$ cat src/rtl/fetch_unit_pkg.sv
// fetch_unit_pkg: shared constants for the fetch front end.
//   XLEN_DEF / RESET_PC_DEF : default datapath width and reset PC
//   NOP                     : encoding injected into decode on bubbles
//   RN_LSB / RM_LSB         : source register field positions in an instruction
package fetch_unit_pkg;
  localparam int          XLEN_DEF     = 32;
  localparam logic [31:0] RESET_PC_DEF = 32'h0000_0000;
  localparam logic [31:0] NOP          = 32'hE1A0_0000;
  localparam int          RN_LSB       = 16;
  localparam int          RM_LSB       = 0;
  localparam int          RA_W         = 4;
endpackage

$ cat src/rtl/instr_skid_buf.sv
// instr_skid_buf: 2-entry FIFO of {pc, instr} absorbing fetch responses while
// decode is held.
//   clk, rst_n           : clock, async active-low reset
//   push/push_pc/instr   : enqueue a returned word
//   pop                  : dequeue head (ignored when empty)
//   clear                : drop all entries; wins over push
//   count                : occupancy 0..2
//   head_pc/head_instr   : oldest entry (slot 0)
module instr_skid_buf import fetch_unit_pkg::*; #(
  parameter int XLEN = XLEN_DEF
) (
  input  logic            clk,
  input  logic            rst_n,
  input  logic            push,
  input  logic [XLEN-1:0] push_pc,
  input  logic [XLEN-1:0] push_instr,
  input  logic            pop,
  input  logic            clear,
  output logic [1:0]      count,
  output logic [XLEN-1:0] head_pc,
  output logic [XLEN-1:0] head_instr
);
  logic [1:0][XLEN-1:0] pc_q, pc_d, instr_q, instr_d;
  logic [1:0]           count_q, count_d, base;
  logic                 do_pop;

  // Slot 0 is always the head; a pop shifts slot 1 down, then a push lands
  // at the first free slot of the post-pop occupancy.
  always_comb begin
    pc_d    = pc_q;
    instr_d = instr_q;
    count_d = count_q;
    do_pop  = pop && (count_q != 2'd0);
    base    = count_q - {1'b0, do_pop};
    if (clear) begin
      count_d = 2'd0;
    end else begin
      if (do_pop) begin
        pc_d[0]    = pc_q[1];
        instr_d[0] = instr_q[1];
      end
      if (push && base != 2'd2) begin
        pc_d[base[0]]    = push_pc;
        instr_d[base[0]] = push_instr;
      end
      count_d = base + {1'b0, push && base != 2'd2};
    end
  end

  always_ff @(posedge clk or negedge rst_n) begin
    if (!rst_n) begin
      pc_q    <= '0;
      instr_q <= '0;
      count_q <= 2'd0;
    end else begin
      pc_q    <= pc_d;
      instr_q <= instr_d;
      count_q <= count_d;
    end
  end

  assign count      = count_q;
  assign head_pc    = pc_q[0];
  assign head_instr = instr_q[0];

  // The issue rule bounds outstanding words to two, so a full push is a bug.
  a_no_overflow: assert property (@(posedge clk) disable iff (!rst_n)
    !(push && !clear && count_q == 2'd2));
endmodule

$ cat src/rtl/fetch_unit.sv
// fetch_unit: PC owner, instruction-memory requester and IF/ID register.
//   clk, rst_n             : clock, async active-low reset
//   i_StallF/i_StallD      : hold PC / hold IF/ID (from hazard unit)
//   i_FlushD               : bubble IF/ID next edge
//   i_BranchE/TargetE      : taken-branch redirect from EX
//   o_imem_req/addr        : fetch request (combinational)
//   i_imem_rdata           : word for the previous cycle's request
//   o_PCF                  : current fetch PC
//   o_ValidD/InstrD/PCD/PCPlus4D/RA1_ID/RA2_ID : registered decode outputs
module fetch_unit import fetch_unit_pkg::*; #(
  parameter int              XLEN     = XLEN_DEF,
  parameter logic [XLEN-1:0] RESET_PC = XLEN'(RESET_PC_DEF)
) (
  input  logic            clk,
  input  logic            rst_n,
  input  logic            i_StallF,
  input  logic            i_StallD,
  input  logic            i_FlushD,
  input  logic            i_BranchE,
  input  logic [XLEN-1:0] i_BranchTargetE,
  output logic            o_imem_req,
  output logic [XLEN-1:0] o_imem_addr,
  input  logic [XLEN-1:0] i_imem_rdata,
  output logic [XLEN-1:0] o_PCF,
  output logic            o_ValidD,
  output logic [XLEN-1:0] o_InstrD,
  output logic [XLEN-1:0] o_PCD,
  output logic [XLEN-1:0] o_PCPlus4D,
  output logic [RA_W-1:0] o_RA1_ID,
  output logic [RA_W-1:0] o_RA2_ID
);
  localparam logic [XLEN-1:0] NOP_X = XLEN'(NOP);

  logic [XLEN-1:0] pcf_q, pcf_d, inflight_pc_q, inflight_pc_d;
  logic            inflight_q, inflight_d;
  logic            valid_q, valid_d;
  logic [XLEN-1:0] instr_q, instr_d, pcd_q, pcd_d;

  logic [1:0]      count;
  logic [XLEN-1:0] head_pc, head_instr;
  logic            ifid_load, resp_vld, bypass, push, pop;

  // Never let buffered + outstanding words exceed the buffer depth.
  assign o_imem_req  = rst_n & ~i_StallF & ~i_BranchE &
                       (({1'b0, count} + {2'b00, inflight_q}) < 3'd2);
  assign o_imem_addr = pcf_q;

  always_comb begin
    ifid_load = ~i_BranchE & ~i_FlushD & ~i_StallD;
    resp_vld  = inflight_q & ~i_BranchE;
    // Bypass only when nothing older is queued, preserving program order.
    bypass    = resp_vld & (count == 2'd0) & ifid_load;
    push      = resp_vld & ~bypass;
    pop       = ifid_load & (count != 2'd0);

    pcf_d = pcf_q;
    if (i_BranchE)       pcf_d = i_BranchTargetE;
    else if (o_imem_req) pcf_d = pcf_q + XLEN'(4);

    inflight_d    = o_imem_req;
    inflight_pc_d = o_imem_req ? pcf_q : inflight_pc_q;

    valid_d = valid_q;
    instr_d = instr_q;
    pcd_d   = pcd_q;
    if (i_BranchE || i_FlushD) begin
      valid_d = 1'b0;
      instr_d = NOP_X;
    end else if (!i_StallD) begin
      if (count != 2'd0) begin
        valid_d = 1'b1;
        instr_d = head_instr;
        pcd_d   = head_pc;
      end else if (inflight_q) begin
        valid_d = 1'b1;
        instr_d = i_imem_rdata;
        pcd_d   = inflight_pc_q;
      end else begin
        valid_d = 1'b0;
        instr_d = NOP_X;
      end
    end
  end

  instr_skid_buf #(.XLEN(XLEN)) u_skid (
    .clk        (clk),
    .rst_n      (rst_n),
    .push       (push),
    .push_pc    (inflight_pc_q),
    .push_instr (i_imem_rdata),
    .pop        (pop),
    .clear      (i_BranchE),
    .count      (count),
    .head_pc    (head_pc),
    .head_instr (head_instr)
  );

  always_ff @(posedge clk or negedge rst_n) begin
    if (!rst_n) begin
      pcf_q         <= RESET_PC;
      inflight_q    <= 1'b0;
      inflight_pc_q <= '0;
      valid_q       <= 1'b0;
      instr_q       <= NOP_X;
      pcd_q         <= '0;
    end else begin
      pcf_q         <= pcf_d;
      inflight_q    <= inflight_d;
      inflight_pc_q <= inflight_pc_d;
      valid_q       <= valid_d;
      instr_q       <= instr_d;
      pcd_q         <= pcd_d;
    end
  end

  assign o_PCF      = pcf_q;
  assign o_ValidD   = valid_q;
  assign o_InstrD   = instr_q;
  assign o_PCD      = pcd_q;
  assign o_PCPlus4D = pcd_q + XLEN'(4);
  assign o_RA1_ID   = instr_q[RN_LSB +: RA_W];
  assign o_RA2_ID   = instr_q[RM_LSB +: RA_W];
endmodule

$ cat config.mk
export PLATFORM = asap7
export DESIGN_NAME = fetch_unit
export DESIGN_NICKNAME = d
export VERILOG_FILES = /design/src/rtl/fetch_unit_pkg.sv /design/src/rtl/instr_skid_buf.sv /design/src/rtl/fetch_unit.sv
export SDC_FILE = /design/constraint.sdc
export NUM_CORES = 1
export LEC_CHECK = 0
export ABC_AREA = 1
export BUFFER_PORTS_ARGS = -buffer_cell BUFx4_ASAP7_75t_R
export CAP_MARGIN = 0
export CORE_UTILIZATION = 40
export CORNER = BC
export CTS_BUF_LIST = BUFx4_ASAP7_75t_R BUFx8_ASAP7_75t_R
export DETAILED_ROUTE_END_ITERATION = 10
export PLACE_DENSITY = 0.6
export SLEW_MARGIN = 5
export SYNTH_ARGS = -nofsm -noshare
export SYNTH_HDL_FRONTEND = slang
export SYNTH_HIERARCHICAL = 1
export SYNTH_MINIMUM_KEEP_SIZE = 0
export SYNTH_SLANG_ARGS = --single-unit
$ cat constraint.sdc
# times in ps, capacitances in fF
create_clock -name clk -period 490 [get_ports clk]
set_input_delay 147 -clock clk [delete_from_list [all_inputs] [get_ports clk]]
set_output_delay 147 -clock clk [all_outputs]
set_load 10 [all_outputs]
$ cat asap7_excerpts/config.mk
# Excerpt of asap7/config.mk
# The design's config.mk overrides what is set with ?=.
export DONT_USE_CELLS          = *x1p*_ASAP7* *xp*_ASAP7*
export DONT_USE_CELLS          += SDF* ICG*
export IO_PLACER_H             ?= M4
export IO_PLACER_V             ?= M5
export PLACE_DENSITY ?= 0.60
export MIN_ROUTING_LAYER       ?= M2
export MIN_CLK_ROUTING_LAYER   ?= M4
export MAX_ROUTING_LAYER       ?= M7
$ cat asap7_excerpts/tech.lef
# Excerpt of asap7/lef/asap7_tech_1x_201209.lef
LAYER M2
  TYPE ROUTING ;
  DIRECTION HORIZONTAL ;
  WIDTH 0.018 ;
  PITCH 0.045 0.036 ;
END M2
LAYER M3
  TYPE ROUTING ;
  DIRECTION VERTICAL ;
  PITCH 0.036 ;
  WIDTH 0.018 ;
END M3
LAYER M4
  TYPE ROUTING ;
  DIRECTION HORIZONTAL ;
  PITCH 0.048 ;
  WIDTH 0.024 ;
END M4
LAYER M5
  TYPE ROUTING ;
  DIRECTION VERTICAL ;
  PITCH 0.048 ;
  WIDTH 0.024 ;
END M5
LAYER M6
  TYPE ROUTING ;
  DIRECTION HORIZONTAL ;
  PITCH 0.064 ;
  WIDTH 0.032 ;
END M6
LAYER M7
  TYPE ROUTING ;
  DIRECTION VERTICAL ;
  PITCH 0.064 ;
  WIDTH 0.032 ;
  TYPE ROUTING ;
  DIRECTION VERTICAL ;
END M7
# Excerpt of asap7/lef/asap7sc7p5t_28_R_1x_220121a.lef
SITE asap7sc7p5t
  CLASS CORE ;
  SIZE 0.054 BY 0.270 ;
END asap7sc7p5t
$ cat asap7_excerpts/setRC.tcl
# Excerpt of asap7/setRC.tcl
# Resistance in kohm and capacitance in fF, per um of wire. Final timing uses extracted values instead.
set_layer_rc -layer M2 -resistance 4.62311E-02 -capacitance 1.84542E-01
set_layer_rc -layer M3 -resistance 3.63251E-02 -capacitance 1.53955E-01
set_layer_rc -layer M4 -resistance 2.03083E-02 -capacitance 1.89434E-01
set_layer_rc -layer M5 -resistance 1.93005E-02 -capacitance 1.71593E-01
set_layer_rc -layer M6 -resistance 1.18619E-02 -capacitance 1.76146E-01
set_layer_rc -layer M7 -resistance 1.25311E-02 -capacitance 1.47030E-01
set_wire_rc -signal -resistance 3.23151E-02 -capacitance 1.73323E-01
set_wire_rc -clock -resistance 5.13971E-02 -capacitance 1.44549E-01
$ cat asap7_excerpts/cells.lib
/* An excerpt, not the whole library; the values are those that the flow read. It holds, for a
   selection of cell families, the type with the most total area after synthesis of run 1. It also
   covers part of the worst setup path after synthesis of run 1. Some of that path's arcs have their
   delay table, with only the index points near the path's slews and loads. The other tables are
   samples, cut to their first index points. All files have the units and conditions of the first.
   Everything else is left out. */
/* asap7/lib/NLDM/asap7sc7p5t_INVBUF_RVT_FF_nldm_220122.lib.gz */
library (asap7sc7p5t_INVBUF_RVT_FF_nldm_211120) {
  delay_model : table_lookup;
  capacitive_load_unit (1,ff);
  leakage_power_unit : "1pW";
  time_unit : "1ps";
  voltage_unit : "1V";
  nom_temperature : 0;
  nom_voltage : 0.77;
  operating_conditions (PVT_0P77V_0C) {
    process : 1;
    temperature : 0;
    voltage : 0.77;
  }
  lu_table_template (delay_template_7x7_x1) {
    variable_1 : input_net_transition;
    variable_2 : total_output_net_capacitance;
  }
  cell (BUFx3_ASAP7_75t_R) {
    area : 0.08748;
    pin (Y) {
      direction : output;
      function : "A";
      max_capacitance : 92.16;
      timing () {
        related_pin : "A";
        timing_sense : positive_unate;
        timing_type : combinational;
        cell_fall (delay_template_7x7_x1) {
          index_1 ("5, 10, 20");
          index_2 ("5.76, 11.52, 23.04");
          values ( \
            "16.5021, 21.2998, 30.376", \
            "18.1104, 22.91, 31.9999", \
            "21.196, 26.0084, 35.091" \
          );
        }
      }
    }
    pin (A) {
      direction : input;
      capacitance : 0.693513;
      rise_capacitance : 0.693366;
      fall_capacitance : 0.693513;
    }
  }
  cell (BUFx6f_ASAP7_75t_R) {
    area : 0.1458;
    pin (Y) {
      direction : output;
      function : "A";
      max_capacitance : 184.32;
      timing () {
        related_pin : "A";
        timing_sense : positive_unate;
        timing_type : combinational;
        cell_rise (delay_template_7x7_x1) {
          index_1 ("5, 10");
          index_2 ("2.88, 5.76, 11.52");
          values ( \
            "11.1796, 12.8783, 15.8158", \
            "12.7552, 14.4453, 17.3573" \
          );
        }
        cell_fall (delay_template_7x7_x1) {
          index_1 ("10, 20, 40");
          index_2 ("5.76, 11.52");
          values ( \
            "14.9841, 17.745", \
            "18.0847, 20.795", \
            "22.59, 25.426" \
          );
        }
      }
    }
    pin (A) {
      direction : input;
      capacitance : 1.33316;
      rise_capacitance : 1.33316;
      fall_capacitance : 1.32962;
    }
  }
}
/* asap7/lib/NLDM/asap7sc7p5t_OA_RVT_FF_nldm_211120.lib.gz */
library (asap7sc7p5t_OA_RVT_FF_nldm_211120) {
  power_lut_template (power_template_7x7_x1) {
    variable_1 : input_transition_time;
    variable_2 : total_output_net_capacitance;
  }
  cell (OAI21x1_ASAP7_75t_R) {
    area : 0.11664;
    leakage_power () {
      value : 91.5746;
    }
    pin (Y) {
      direction : output;
      function : "(!A1 * !A2) + (!B)";
      max_capacitance : 46.08;
      internal_power () {
        related_pin : "B";
        when : "(!A1 * A2)";
        rise_power (power_template_7x7_x1) {
          index_1 ("5, 10, 20");
          index_2 ("0.72, 1.44");
          values ( \
            "0.448331, 0.457", \
            "0.437945, 0.443176", \
            "0.438069, 0.442039" \
          );
        }
      }
    }
    pin (A1) {
      direction : input;
      capacitance : 1.23921;
      rise_capacitance : 1.23921;
      fall_capacitance : 1.22492;
    }
    pin (A2) {
      direction : input;
      capacitance : 1.07892;
      rise_capacitance : 1.07761;
      fall_capacitance : 1.07892;
    }
    pin (B) {
      direction : input;
      capacitance : 1.37889;
      rise_capacitance : 1.37827;
      fall_capacitance : 1.37889;
    }
  }
}
/* asap7/lib/NLDM/asap7sc7p5t_SIMPLE_RVT_FF_nldm_211120.lib.gz */
library (asap7sc7p5t_SIMPLE_RVT_FF_nldm_250407) {
  lu_table_template (delay_template_7x7) {
    variable_1 : input_net_transition;
    variable_2 : total_output_net_capacitance;
  }
  cell (NAND2x1_ASAP7_75t_R) {
    area : 0.08748;
    cell_leakage_power : 73.0228;
    leakage_power () {
      value : 73.0228;
    }
    pin (Y) {
      direction : output;
      function : "(!A) + (!B)";
      max_capacitance : 46.08;
    }
    pin (A) {
      direction : input;
      capacitance : 1.07898;
      rise_capacitance : 1.07898;
      fall_capacitance : 1.04531;
    }
    pin (B) {
      direction : input;
      capacitance : 1.08055;
      rise_capacitance : 1.07894;
      fall_capacitance : 1.08055;
    }
  }
  cell (NAND2x2_ASAP7_75t_R) {
    area : 0.1458;
    pin (Y) {
      direction : output;
      function : "(!A) + (!B)";
      max_capacitance : 92.16;
      timing () {
        related_pin : "A";
        timing_sense : negative_unate;
        timing_type : combinational;
        cell_rise (delay_template_7x7) {
          index_1 ("5, 10, 20");
          index_2 ("1.44, 2.88, 5.76");
          values ( \
            "7.70223, 9.71987, 13.6363", \
            "9.34862, 11.3785, 15.3199", \
            "12.2252, 14.6549, 18.7669" \
          );
        }
      }
    }
    pin (A) {
      direction : input;
      capacitance : 2.09909;
      rise_capacitance : 2.09909;
      fall_capacitance : 2.03619;
    }
    pin (B) {
      direction : input;
      capacitance : 2.22176;
      rise_capacitance : 2.21795;
      fall_capacitance : 2.22176;
    }
  }
  cell (NOR2x1_ASAP7_75t_R) {
    area : 0.08748;
    cell_leakage_power : 45.8729;
    leakage_power () {
      value : 45.8729;
    }
    pin (Y) {
      direction : output;
      function : "(!A * !B)";
      max_capacitance : 46.08;
    }
    pin (A) {
      direction : input;
      capacitance : 1.08944;
      rise_capacitance : 1.05275;
      fall_capacitance : 1.08944;
    }
    pin (B) {
      direction : input;
      capacitance : 1.10419;
      rise_capacitance : 1.10419;
      fall_capacitance : 1.10223;
    }
  }
  cell (NOR2x2_ASAP7_75t_R) {
    area : 0.1458;
    pin (Y) {
      direction : output;
      function : "(!A * !B)";
      max_capacitance : 92.16;
      timing () {
        related_pin : "A";
        timing_sense : negative_unate;
        timing_type : combinational;
        cell_fall (delay_template_7x7) {
          index_1 ("5, 10, 20");
          index_2 ("1.44, 2.88");
          values ( \
            "6.93264, 8.73211", \
            "8.44666, 10.2645", \
            "10.7156, 13.02" \
          );
        }
      }
    }
    pin (A) {
      direction : input;
      capacitance : 2.10831;
      rise_capacitance : 2.03878;
      fall_capacitance : 2.10831;
    }
    pin (B) {
      direction : input;
      capacitance : 2.22658;
      rise_capacitance : 2.22658;
      fall_capacitance : 2.22236;
    }
  }
}
/* asap7/lib/NLDM/asap7sc7p5t_SEQ_RVT_FF_nldm_220123.lib */
library (asap7sc7p5t_SEQ_RVT_FF_nldm_220123) {
  power_lut_template (passive_power_template_7x1) {
    variable_1 : input_transition_time;
  }
  cell (DFFASRHQNx1_ASAP7_75t_R) {
    area : 0.37908;
    leakage_power () {
      value : 190.671;
    }
    pin (QN) {
      direction : output;
      function : "IQN";
      max_capacitance : 46.08;
    }
    pin (CLK) {
      direction : input;
      capacitance : 0.503152;
      rise_capacitance : 0.503152;
      fall_capacitance : 0.502958;
      internal_power () {
        when : "(!D * !RESETN * !SETN * !QN)";
        rise_power (passive_power_template_7x1) {
          index_1 ("5, 10, 20");
          values ( \
            "0.3345, 0.32966, 0.324972" \
          );
        }
      }
    }
    pin (D) {
      direction : input;
      capacitance : 0.623429;
      rise_capacitance : 0.623429;
      fall_capacitance : 0.620511;
    }
    pin (RESETN) {
      direction : input;
      capacitance : 0.802909;
      rise_capacitance : 0.802909;
      fall_capacitance : 0.800303;
    }
    pin (SETN) {
      direction : input;
      capacitance : 1.16446;
      rise_capacitance : 1.16211;
      fall_capacitance : 1.16446;
    }
    ff (IQN,IQNN) {
      clear : "!SETN";
      clocked_on : "CLK";
      next_state : "!D";
      preset : "!RESETN";
    }
  }
}
### After elaboration in Yosys (flattened, before gate mapping)

Cells that the tools add are included.

| storage, ports and cells | value |
|---|---|
| input bits | 70 |
| logic and storage cells | 70 |
| flip-flop bits (word level) | 260 |
| output and inout port bits | 170 |

| cells by class | value |
|---|---|
| bitwise logic cells | 16 |
| $add $sub $neg | 5 |
| multiplexer cells | 23 |
| reductions and logical operators | 10 |
| magnitude comparators | 3 |
| equal/unequal tests | 2 |

Operators with widths:

| kind | count |
|---|---|
| $mux 32 | 15 |
| $bwmux 64 | 2 |
| $add 32x3->32 const B | 2 |
| $demux 32 s1 | 1 |
| $and 1x1->1 | 10 |
| $not 1->1 | 6 |
| $reduce_bool 2->1 | 3 |
| $mux 1 | 4 |
| $add 2x1->3 | 1 |
| $logic_and 1x1->1 | 3 |
| $lt 3x2->1 const B | 1 |
| $reduce_and 3->1 | 1 |
| $add 2x1->2 | 1 |
| $logic_not 2->1 | 1 |
| $lt 1x2->1 const B | 1 |
| $mux 2 | 1 |
| $ne 2x1->1 const B | 1 |
| $ne 2x2->1 const B | 1 |
| $reduce_and 2->1 | 1 |
| $sub 2x1->2 | 1 |
| $ge 1x1->1 const B | 1 |
| $logic_or 1x1->1 | 1 |

### Longest topological paths before layout

Gate-level depths: netlist of run 1.

| depth | value |
|---|---|
| depth in word-level cells | 12 |
| mapped depth | 13 |
| gate-level depth less buffers | 9 |

### By module

The synthesis of run 1 kept the hierarchy.

By module, submodules not included:

| module | cells an instance | area an instance (um^2) | seq. area each (um^2) | instances |
|---|---|---|---|---|
| instr_skid_buf | 987 | 134.355 | 49.280 | 1 |
| fetch_unit | 1006 | 128.100 | 49.280 | 1 |

### Least setup slack after synthesis of run 1

Ideal clock, no wire load.

| timing path | value |
|---|---|
| path type | input to output |
| from | input i_BranchE |
| to | output o_imem_req |
| required time | 343.0 ps |
| stages | 6 |
| path slack | 88.9 ps |
| buffers on the path | 3 |
| arrival time | 254.1 ps |
| cells stage by stage | BUFx6f > NOR2x2 > NAND2x2 > NOR2x2 > BUFx6f > BUFx3 |

| on the way | value |
|---|---|
| cells in the longest elaborated chain, start to end | 3 |

Ends and longest elaborated chain:

| element | RTL line | text |
|---|---|---|
| start, declared | fetch_unit.sv:19 | `input logic i_BranchE,` |
| $not 1->1 (no source line) | n/a |  |
| $and 1x1->1 (2 in series) | fetch_unit.sv:44 | `assign o_imem_req = rst_n & ~i_StallF & ~i_BranchE &` |
| end, declared | fetch_unit.sv:21 | `output logic o_imem_req,` |

Every way passes these cells.

### Worst setup path in the final report of run 1

| timing path | value |
|---|---|
| from | register pcd_q[2], in the netlist o_PCD[2] |
| to | output o_PCPlus4D[23] |

| on the way | value |
|---|---|
| cells in the longest elaborated chain, start to end | 1 |

Ends and longest elaborated chain:

| element | RTL line | text |
|---|---|---|
| start, declared | fetch_unit.sv:37 | `logic [XLEN-1:0] instr_q, instr_d, pcd_q, pcd_d;` |
| start signal, assigned | fetch_unit.sv:112 | `pcd_q <= pcd_d;` |
| $add 32x3->32 | fetch_unit.sv:120 | `assign o_PCPlus4D = pcd_q + XLEN'(4);` |
| end, declared | fetch_unit.sv:28 | `output logic [XLEN-1:0] o_PCPlus4D,` |

Every way passes these cells.

### Use of the excerpt's cells after synthesis of run 1

Cells by type:

| cell | count | area (um^2) |
|---|---|---|
| DFFASRHQNx1 | 260 | 98.561 |
| OAI21x1 | 234 | 27.294 |
| NAND2x1 | 252 | 22.045 |
| NOR2x1 | 184 | 16.096 |
| NAND2x2 | 33 | 4.811 |
| BUFx3 | 26 | 2.274 |
| NOR2x2 | 13 | 1.895 |
| BUFx6f | 11 | 1.604 |
| other types (27) | 980 | 87.874 |
| total | 1993 | 262.455 |

### Cell delays on the worst setup path before layout of run 1

Ideal clock, no wire load.

| launch | value |
|---|---|
| path type | input to output |
| input arrival | 147.0 ps |

Arc by arc:

| cell | pins | edges | slew at the input (ps) | load capacitance (fF) | arc delay (ps) |
|---|---|---|---|---|---|
| BUFx6f | A -> Y | rise -> rise | 0.0 | 10.99 | 14.0 |
| NOR2x2 | A -> Y | rise -> fall | 14.3 | 2.04 | 10.3 |
| NAND2x2 | A -> Y | fall -> rise | 11.2 | 3.30 | 12.3 |
| NOR2x2 | B -> Y | rise -> fall | 15.7 | 8.97 | 18.3 |
| BUFx6f | A -> Y | fall -> fall | 29.2 | 9.09 | 21.8 |
| BUFx3 | A -> Y | fall -> fall | 11.8 | 20.33 | 30.4 |

| end of the path | value |
|---|---|
| arrival time | 254.1 ps |
| required time | 343.0 ps |
| path slack | 88.9 ps |

==> results.cfg, run 1 <==
[clock_network]
root_buffer = BUFx8
cts_buffers = 34
clockBufferDepth = 3
cts.clk_slew.worst_paths_ps = 11
htreeDepth = 2
clk_latency_ps = 63
cts_hold_buf = 0
cts_sinks = 260
cts_tree = done
postCtsSetupBuffers = 0
post_cts_resized = 0

[die]
die_area_um2 = 763
die_h_um = 27.6
floorplan.initialDensity_pct = 40.5
coreArea_um2 = 648
ioPinCount = 240
die_x_um = 27.6
rows = 94

[drt]
drt_iter0_drc = 296
viasPerCell = 6.53
drc = 0
post_drt_wl_per_cell_um = 2.16
vias = 16900
drt_pass1_iterations = 4
postRouteWirelength_mm = 5.61
ant_nets = 0

[yosys]
ys_types = 35
synth_fa_ha_area_share_pct = 0
synth_cells = 1993
avgSynthCellArea_um2 = 0.132
syn-cell-area_um2 = 262
synthFlopType = DFFASRHQNx1
synth-seq-cells = 260
yosysSeqAreaShare_pct = 37.6
synthArstFlopShare_pct = 100
synth_xor_area_share_pct = 2.20
synth_comb_area_leader = simple AND/OR/NAND/NOR gates
synthSimpleGateAreaFrac_pct = 29.0
ys_warn_count = 33
synth-compound-area-share_pct = 18.4

[timing]
relSlewSlack_pct = 25.5
finalSetupViolations = 0
hold_viol_final = 0
layout_min_cycle_time_ps = 432
fmax_mhz = 2310
worstMarginPinSlew_ps = 238
period_share_pct = 88.2
rsz0062_at_grt = no
setup_tns_ps = 0
final-max-slew-violation-count = 0
skew_ps = 3.91

[worst_setup_path]
cp_data_required_time_ps = 343
crit_chain = NOR2x2 > NAND2x1 > NOR2x2 > NAND2x2 > NOR2x2 > NAND2x1 > XOR2x2 > BUFx4
critPathMostFrequentCell = NOR2x2
cp_slowest_stage_delay_ps = 54
worstPathArrival_ps = 285
path_max_fanout = 6
end_kind = output pin
start_kind = flop
r2r_slack_ps = 117
crit_family = simple AND/OR/NAND/NOR gates
worst_path_max_delay_cell = DFFASRHQNx1
r2r.worst_path.cells = 10
regToRegEndpoint = u_skid/head_pc[5]
crit_type = reg2out
crit_buf_inv = 1
reg2reg_from = u_skid/count[0]

[power]
switchingPower_uw = 1030
leakage_uw = 0.157
total_power_uw = 2450
p_sw_share_pct = 41.9
internal_power_uw = 1420
irDropWorstVdd_mv = 4.28
p_per_area_mw_per_mm2 = 8200
clkPwrFrac_pct = 30.8
power_frac_comb_pct = 39.0
p_seq_share_pct = 30.1

[run_status]
status = finished clean

[min_path]
hp-start = o_InstrD[23]
whs_endpoint = o_InstrD[23]
min_path_cells = 1
hold_class = reg2reg

[final_layout]
area_growth_pct = 13.8
fin_nets = 2408
n_antenna_cell = 0
drive_gt1_share_pct = 25.1

[grt]
track_usage_pct = 8.96
grt_pass1_vias = 16300
grt_pass1_wl_mm = 8.80
grt_max_degree = 106
grt_overflow = 0

[place]
dp_hpwl_mm = 3.85
port_buffers = 239
gp_congestion = 0.555

[run]
cap_viol_max_count = 0
-- cell families after synthesis --
kind of cell              count (synthesis)
AOI/OAI and AO/OA                       436
DFF                                     260
other                                     2
and+or+nand+nor                         696
xor gates and xnor gates                 36
buffers and inverters                   563
-- state kept, by name, summed over array words and instances (netlist names) --
register and flops:
inflight_q 1, u_skid/head_instr 32, o_ValidD 1, u_skid/count 2, u_skid/pc_q 32, o_PCD 32
o_PCF 32, u_skid/instr_q 32, o_InstrD 32, inflight_pc_q 32, u_skid/head_pc 32
-- synth_stat cells (27+ instances only) --
cell type	instances	area share, %
AND2x2	111	3.7
AO21x1	123	4.1
BUFx2	161	4.5
DFFASRHQNx1	260	38
INVx1	336	5.6
NAND2x1	252	8.4
NAND2x2	33	1.8
NAND3x1	27	1.6
NAND3x2	50	5.6
NOR2x1	184	6.1
OAI21x1	234	10
XOR2x2	35	2.1
-- cell type report --
| cell class | count | area [µm²] |
|---|---|---|
| inverters | 350 | 15.6 |
| fillers | 3350 | 350 |
| clock buffers | 55 | 8.75 |
| well taps | 236 | 6.88 |
| repair buffers | 264 | 27.3 |
| multi-input cells | 1168 | 130 |
| tie cells | 260 | 11.4 |
| flip-flops and latches | 260 | 98.6 |
| clock inverters | 2 | 0.117 |
-- cell usage in the layout, fill, tap and decap left out, types with 14 or more instances in the layout --
master / instances
AO22x1: 26
INVx1: 335
AOI21x1: 26
NAND3x1: 27
NOR2x1: 183
NAND2x2: 33
TIEHIx1: 260
NOR2x2: 14
NAND3x2: 50
XOR2x2: 35
AND2x2: 111
NAND2x1: 252
AO21x1: 123
BUFx8: 43
AOI22x1: 20
DFFASRHQNx1: 260
BUFx4: 250
OAI21x1: 234
-- routing by layer --
layer	up-vias	GRT usage [%]	wire, µm
M7	-	0	0
M6	0	0	0
M5	2	1.88	178
M4	188	2.26	400
M3	766	18.4	2770
M2	9579	21.2	2260
M1	6405	-	-
-- worst max path at each step --
stage	start	to	slack [ps]	depth (start not counted)
floorplan	i_BranchE	o_imem_req	89	6
global placement	rst_n	o_imem_req	90	4
detailed placement	rst_n	o_imem_req	90	4
CTS	o_PCD[2]	o_PCPlus4D[22]	52	8
global route	o_PCD[2]	o_PCPlus4D[21]	44	7
finish	o_PCD[2]	o_PCPlus4D[23]	58	8
-- stage by stage --
step	hold WS [ps]	instances	area (µm²)	setup slack, ps	util [%]
after global placement	39.5	2538	290	89.6	44.7
after floorplan	38.3	2251	274	88.9	-
after global routing	40.3	2595	299	43.5	46.1
final	40.3	2595	299	58.0	46.1
after CTS	40.2	2595	299	52.1	46.1
after detailed placement	39.7	2538	290	89.6	44.7
-- power by group through the flow --
stage                     Clock, µW  Combinational [µW]  Sequential, µW
final                           755                 956             738
after global placement            0                 957             749
after detailed placement          0                 960             749
after floorplan                   0                 742             735
after global routing            792                 989             743
after CTS                       765                 962             738
Note: power is estimated with default switching activity, not from simulation.
==> run 2, diff against run 1 <==
--- a/config.mk
+++ b/config.mk
@@ -6,7 +6,7 @@
 export NUM_CORES = 1
 export LEC_CHECK = 0
 export ABC_AREA = 1
-export BUFFER_PORTS_ARGS = -buffer_cell BUFx4_ASAP7_75t_R
+export BUFFER_PORTS_ARGS = -buffer_cell BUFx2_ASAP7_75t_R
 export CAP_MARGIN = 0
 export CORE_UTILIZATION = 40
 export CORNER = BC
==> results.cfg, run 2 (synthesized netlist as in run 1, its figures left out) <==
[power]
leakage_uw = 0.150
irDropWorstVdd_mv = 3.60
p_per_area_mw_per_mm2 = 8200

[drt]
drc = 0
viasPerCell = 6.56
drt_iter0_drc = 250
post_drt_wl_per_cell_um = 2.18
vias = 17000
postRouteWirelength_mm = 5.66
ant_nets = 0
dr_wl_m4_um = 431
drt_pass1_iterations = 4
drt-m2-wl_mm = 2.23
wl_m3_mm = 2.84

[place]
gp_congestion = 0.555
dp_hpwl_mm = 3.88
port_buffers = 239
dp_cells = 2537

[die]
ioPinCount = 240
floorplan.initialDensity_pct = 40.5
die_x_um = 27.6
coreArea_um2 = 648
die_h_um = 27.6
rows = 94
die_area_um2 = 763

[final_layout]
fin_nets = 2408
final_common_cell = INVx1
layout_common_cells = INVx1 (335), DFFASRHQNx1 (260), TIEHIx1 (260), NAND2x1 (252), BUFx2 (237)
n_antenna_cell = 0
fin_util_pct = 45.1
drive_gt1_share_pct = 25.1
n_fill_cell = 3346
area_growth_pct = 11.3
final_cells = 2596

[min_path]
hold_class = reg2reg

[clock_network]
postCtsSetupBuffers = 0
clk_latency_ps = 65
cts_sinks = 260
clockBufferDepth = 3
cts_tree = done
post_cts_resized = 0
cts.clk_slew.worst_paths_ps = 11
cts_hold_buf = 0
cts_buffers = 35
htreeDepth = 2
root_buffer = BUFx8

[grt]
grt_pass1_wl_mm = 8.75
use_m3_pct = 18.8
grt_max_degree = 98
grt.busiest_layer = M2
grt_overflow = 0
gr-usage-m2_pct = 20.4
grt_pass1_vias = 16200
track_usage_pct = 8.94
use_m4_pct = 2.66

[timing]
relSlewSlack_pct = 28.8
skew_ps = 4.37
setup_tns_ps = 0
period_share_pct = 89.1
layout_min_cycle_time_ps = 436
hold_viol_final = 0
rsz0062_at_grt = no
finalSetupViolations = 0
final-max-slew-violation-count = 0
fmax_mhz = 2290
worstMarginPinSlew_ps = 228

[worst_setup_path]
crit_family = simple AND/OR/NAND/NOR gates
cp_data_required_time_ps = 343
worst_path_max_delay_cell = DFFASRHQNx1
cp_slowest_stage_delay_ps = 54
critPathMostFrequentCell = NOR2x2
crit_buf_inv = 1
crit_chain = NOR2x2 > NAND2x1 > NOR2x2 > NAND2x2 > NOR2x2 > NAND2x1 > XOR2x2 > BUFx2
end_kind = output pin
worstPathArrival_ps = 289
start_kind = flop
path_max_fanout = 6
crit_type = reg2out

[run_status]
status = finished clean

[run]
cap_viol_max_count = 0
-- run 2: metrics by stage --
stage	area [µm²]	total power [µW]	setup slack (ps)	hold WS, ps
after floorplan	274	1480	88.9	38.3
after detailed placement	283	1640	98.2	39.5
after global placement	283	1640	104	39.5
after CTS	292	2410	48.7	40.0
final	292	2390	53.7	40.1
after global routing	292	2470	40.8	41.2
-- run 2: final timing paths --
path / start / end / slack, ps / depth (start not counted)
hold reg to reg: o_InstrD[23] / o_InstrD[23] / 40 / 1
hold / removal: o_InstrD[23] / o_InstrD[23] / 40 / 1
setup / recovery: o_PCD[2] / o_PCPlus4D[23] / 54 / 8
min in group asynchronous: rst_n / u_skid/instr_q[58] / 115 / 2
setup reg to reg: u_skid/count[1] / u_skid/head_instr[17] / 86 / 11
max in group asynchronous: rst_n / o_PCF[19] / 256 / 3
-- run 2: cell type report --
| class | count | area, µm² | area share (%) |
|---|---|---|---|
| Tap cell | 236 | 6.88 | 2.36 |
| Timing Repair Buffer | 263 | 20.6 | 7.04 |
| Tie cell | 260 | 11.4 | 3.89 |
| Sequential cell | 260 | 98.6 | 33.7 |
| Multi-Input combinational cell | 1168 | 130 | 44.5 |
| Inverter | 350 | 15.6 | 5.34 |
| Clock buffer | 52 | 8.66 | 2.96 |
| Clock inverter | 7 | 0.467 | 0.160 |
-- run 2: report_power, final --
group	switching, µW	internal [µW]	total (µW)
registers	90.1	648	738
logic	632	259	891
clock network	310	456	766
total	1030	1360	2390
-- run 2: metal layers --
metal / share of wire (%) / vias up
M7: 0 / -
M6: 0 / 0
M5: 2.9 / 2
M4: 7.6 / 184
M3: 50 / 763
M2: 39 / 9683
M1: - / 6407
-- run 2: worst register-to-register path, stage by stage (launching register included) --
cell,delay [ps]
DFFASRHQNx1,65
INVx3,16
NOR2x2,41
INVx1,18
BUFx3,36
OA211x2,49
NAND2x2,12
NOR2x2,14
BUFx6f,38
NAND2x1,75
OAI21x1,13
OAI21x1,12
==> run 3, diff against run 2 <==
--- a/config.mk
+++ b/config.mk
@@ -8,11 +8,11 @@
 export ABC_AREA = 1
 export BUFFER_PORTS_ARGS = -buffer_cell BUFx2_ASAP7_75t_R
 export CAP_MARGIN = 0
-export CORE_UTILIZATION = 40
+export CORE_UTILIZATION = 43
 export CORNER = BC
 export CTS_BUF_LIST = BUFx4_ASAP7_75t_R BUFx8_ASAP7_75t_R
 export DETAILED_ROUTE_END_ITERATION = 10
-export PLACE_DENSITY = 0.6
+export PLACE_DENSITY = 0.64
 export SLEW_MARGIN = 5
 export SYNTH_ARGS = -nofsm -noshare
 export SYNTH_HDL_FRONTEND = slang
==> constraint.sdc (replaced) <==
# times in ps, capacitances in fF
create_clock -name clk -period 481 [get_ports clk]
set_input_delay 144.3 -clock clk [delete_from_list [all_inputs] [get_ports clk]]
set_output_delay 144.3 -clock clk [all_outputs]
set_load 10 [all_outputs]
==> results.cfg, run 3 (synthesized netlist as in run 1, its figures left out) <==
[die]
die_x_um = 26.7
die_h_um = 26.7
floorplan.initialDensity_pct = 43.3
die_area_um2 = 713
coreArea_um2 = 606
ioPinCount = 240
rows = 91

[grt]
gr-usage-m2_pct = 21.9
grt_max_degree = 105
grt.busiest_layer = M2
grt_pass1_wl_mm = 8.55
grt_pass1_vias = 16000
track_usage_pct = 9.37
use_m4_pct = 2.45
grt_overflow = 0
use_m3_pct = 19.5

[power]
irDropWorstVdd_mv = 2.84
p_seq_share_pct = 31.1
leakage_uw = 0.150
p_sw_share_pct = 43.1
internal_power_uw = 1380
power_frac_comb_pct = 37.5
p_per_area_mw_per_mm2 = 8330
switchingPower_uw = 1040
clkPwrFrac_pct = 31.5

[worst_setup_path]
r2r.worst_path.cells = 10
crit_buf_inv = 1
worstPathArrival_ps = 288
cp-startpoint = o_PCD[2]
regToRegEndpoint = u_skid/head_pc[8]
reg2reg_from = u_skid/count[0]
crit_type = reg2out
worst_path_max_delay_cell = DFFASRHQNx1
cp_slowest_stage_delay_ps = 54
r2r_slack_ps = 114
end_kind = output pin
crit_chain = NOR2x2 > NAND2x1 > NOR2x2 > NAND2x2 > NOR2x2 > NAND2x1 > XOR2x2 > BUFx2
critPathMostFrequentCell = NOR2x2
crit_family = simple AND/OR/NAND/NOR gates
crit_cells = 8
start_kind = flop
setup.worst_path.end = o_PCPlus4D[22]
path_max_fanout = 6
cp_data_required_time_ps = 337

[place]
port_buffers = 239
gp_congestion = 0.567
dp_hpwl_mm = 3.87

[clock_network]
postCtsSetupBuffers = 0
cts_hold_buf = 0
post_cts_resized = 0
cts_sinks = 260
cts_tree = done
htreeDepth = 2
cts_buffers = 34
root_buffer = BUFx8
clockBufferDepth = 3
clk_latency_ps = 63
cts.clk_slew.worst_paths_ps = 11

[drt]
post_drt_wl_per_cell_um = 2.16
ant_nets = 0
drc = 0
drt_iter0_drc = 368
drt_pass1_iterations = 3
postRouteWirelength_mm = 5.50
viasPerCell = 6.61
vias = 16800

[timing]
fmax_mhz = 2310
final-max-slew-violation-count = 0
relSlewSlack_pct = 39.9
rsz0062_at_grt = no
setup_tns_ps = 0
hold_viol_final = 0
period_share_pct = 89.8
whs_ps = 40.5
skew_ps = 4.02
worstMarginPinSlew_ps = 192
finalSetupViolations = 0
layout_min_cycle_time_ps = 432

[final_layout]
layout_common_cells = INVx1 (335), DFFASRHQNx1 (260), TIEHIx1 (260), NAND2x1 (252), BUFx2 (237)
drive_gt1_share_pct = 25.1
n_antenna_cell = 0
area_growth_pct = 10.6
fin_util_pct = 47.9
fin_nets = 2409
final_common_cell = INVx1

[run_status]
status = finished clean

[min_path]
hold_class = reg2reg

[run]
cap_viol_max_count = 0
[run 3: cell types whose count changed in the layout (fill, tap and decap cells not counted), sizes merged]
cell,delta
BUF,+3
INV,-3
[run 3: layout make-up]
type	instances	area, µm²
fill	3136	316
multi-input combinational	1168	130
sequential	260	98.6
timing repair buffer	265	20.5
inverter	350	15.6
tie	260	11.4
clock buffer	53	8.54
tap	182	5.31
clock inverter	4	0.277
[run 3: how the worst min path moves through the flow]
stage / from / endpoint / slack [ps] / depth (start not counted)
global placement: o_InstrD[21] / o_InstrD[21] / 39 / 1
CTS: o_InstrD[30] / o_InstrD[30] / 40 / 1
global route: o_InstrD[30] / o_InstrD[30] / 42 / 1
finish: o_InstrD[21] / o_InstrD[21] / 41 / 1
detailed placement: o_InstrD[30] / o_InstrD[30] / 40 / 1
floorplan: o_InstrD[21] / o_InstrD[21] / 38 / 1
[run 3: worst reg2reg max path: stages (launching register included)]
cell         delay [ps]
DFFASRHQNx1          60
INVx2                20
NOR2x2               54
INVx1                20
OA211x2              35
NAND2x2              12
NOR2x2               15
BUFx6f               24
NAND2x1              86
OAI21x1              15
OAI21x1              12
[run 3: through the flow]
stage / power, µW / cell area (µm²) / worst slack (ps) / cells
after floorplan: 1500 / 274 / 85.3 / 2251
after global placement: 1670 / 281 / 80.6 / 2485
after detailed placement: 1670 / 281 / 78.7 / 2485
after CTS: 2430 / 290 / 43.5 / 2542
after global routing: 2500 / 290 / 35.3 / 2542
final: 2420 / 290 / 49.0 / 2542
[run 3: power groups by stage]
stage	clock (µW)	sequential [µW]	combinational [µW]
floorplan	0	749	755
global placement	0	763	905
detailed placement	0	763	909
CTS	770	752	911
global route	799	757	938
finish	761	752	907
[run 3: layer usage]
| layer | routed length (µm) | vias to the layer above |
|---|---|---|
| M1 | - | 6411 |
| M2 | 2170 | 9463 |
| M3 | 2760 | 768 |
| M4 | 407 | 172 |
| M5 | 169 | 0 |
| M6 | 0 | 0 |
| M7 | 0 | - |
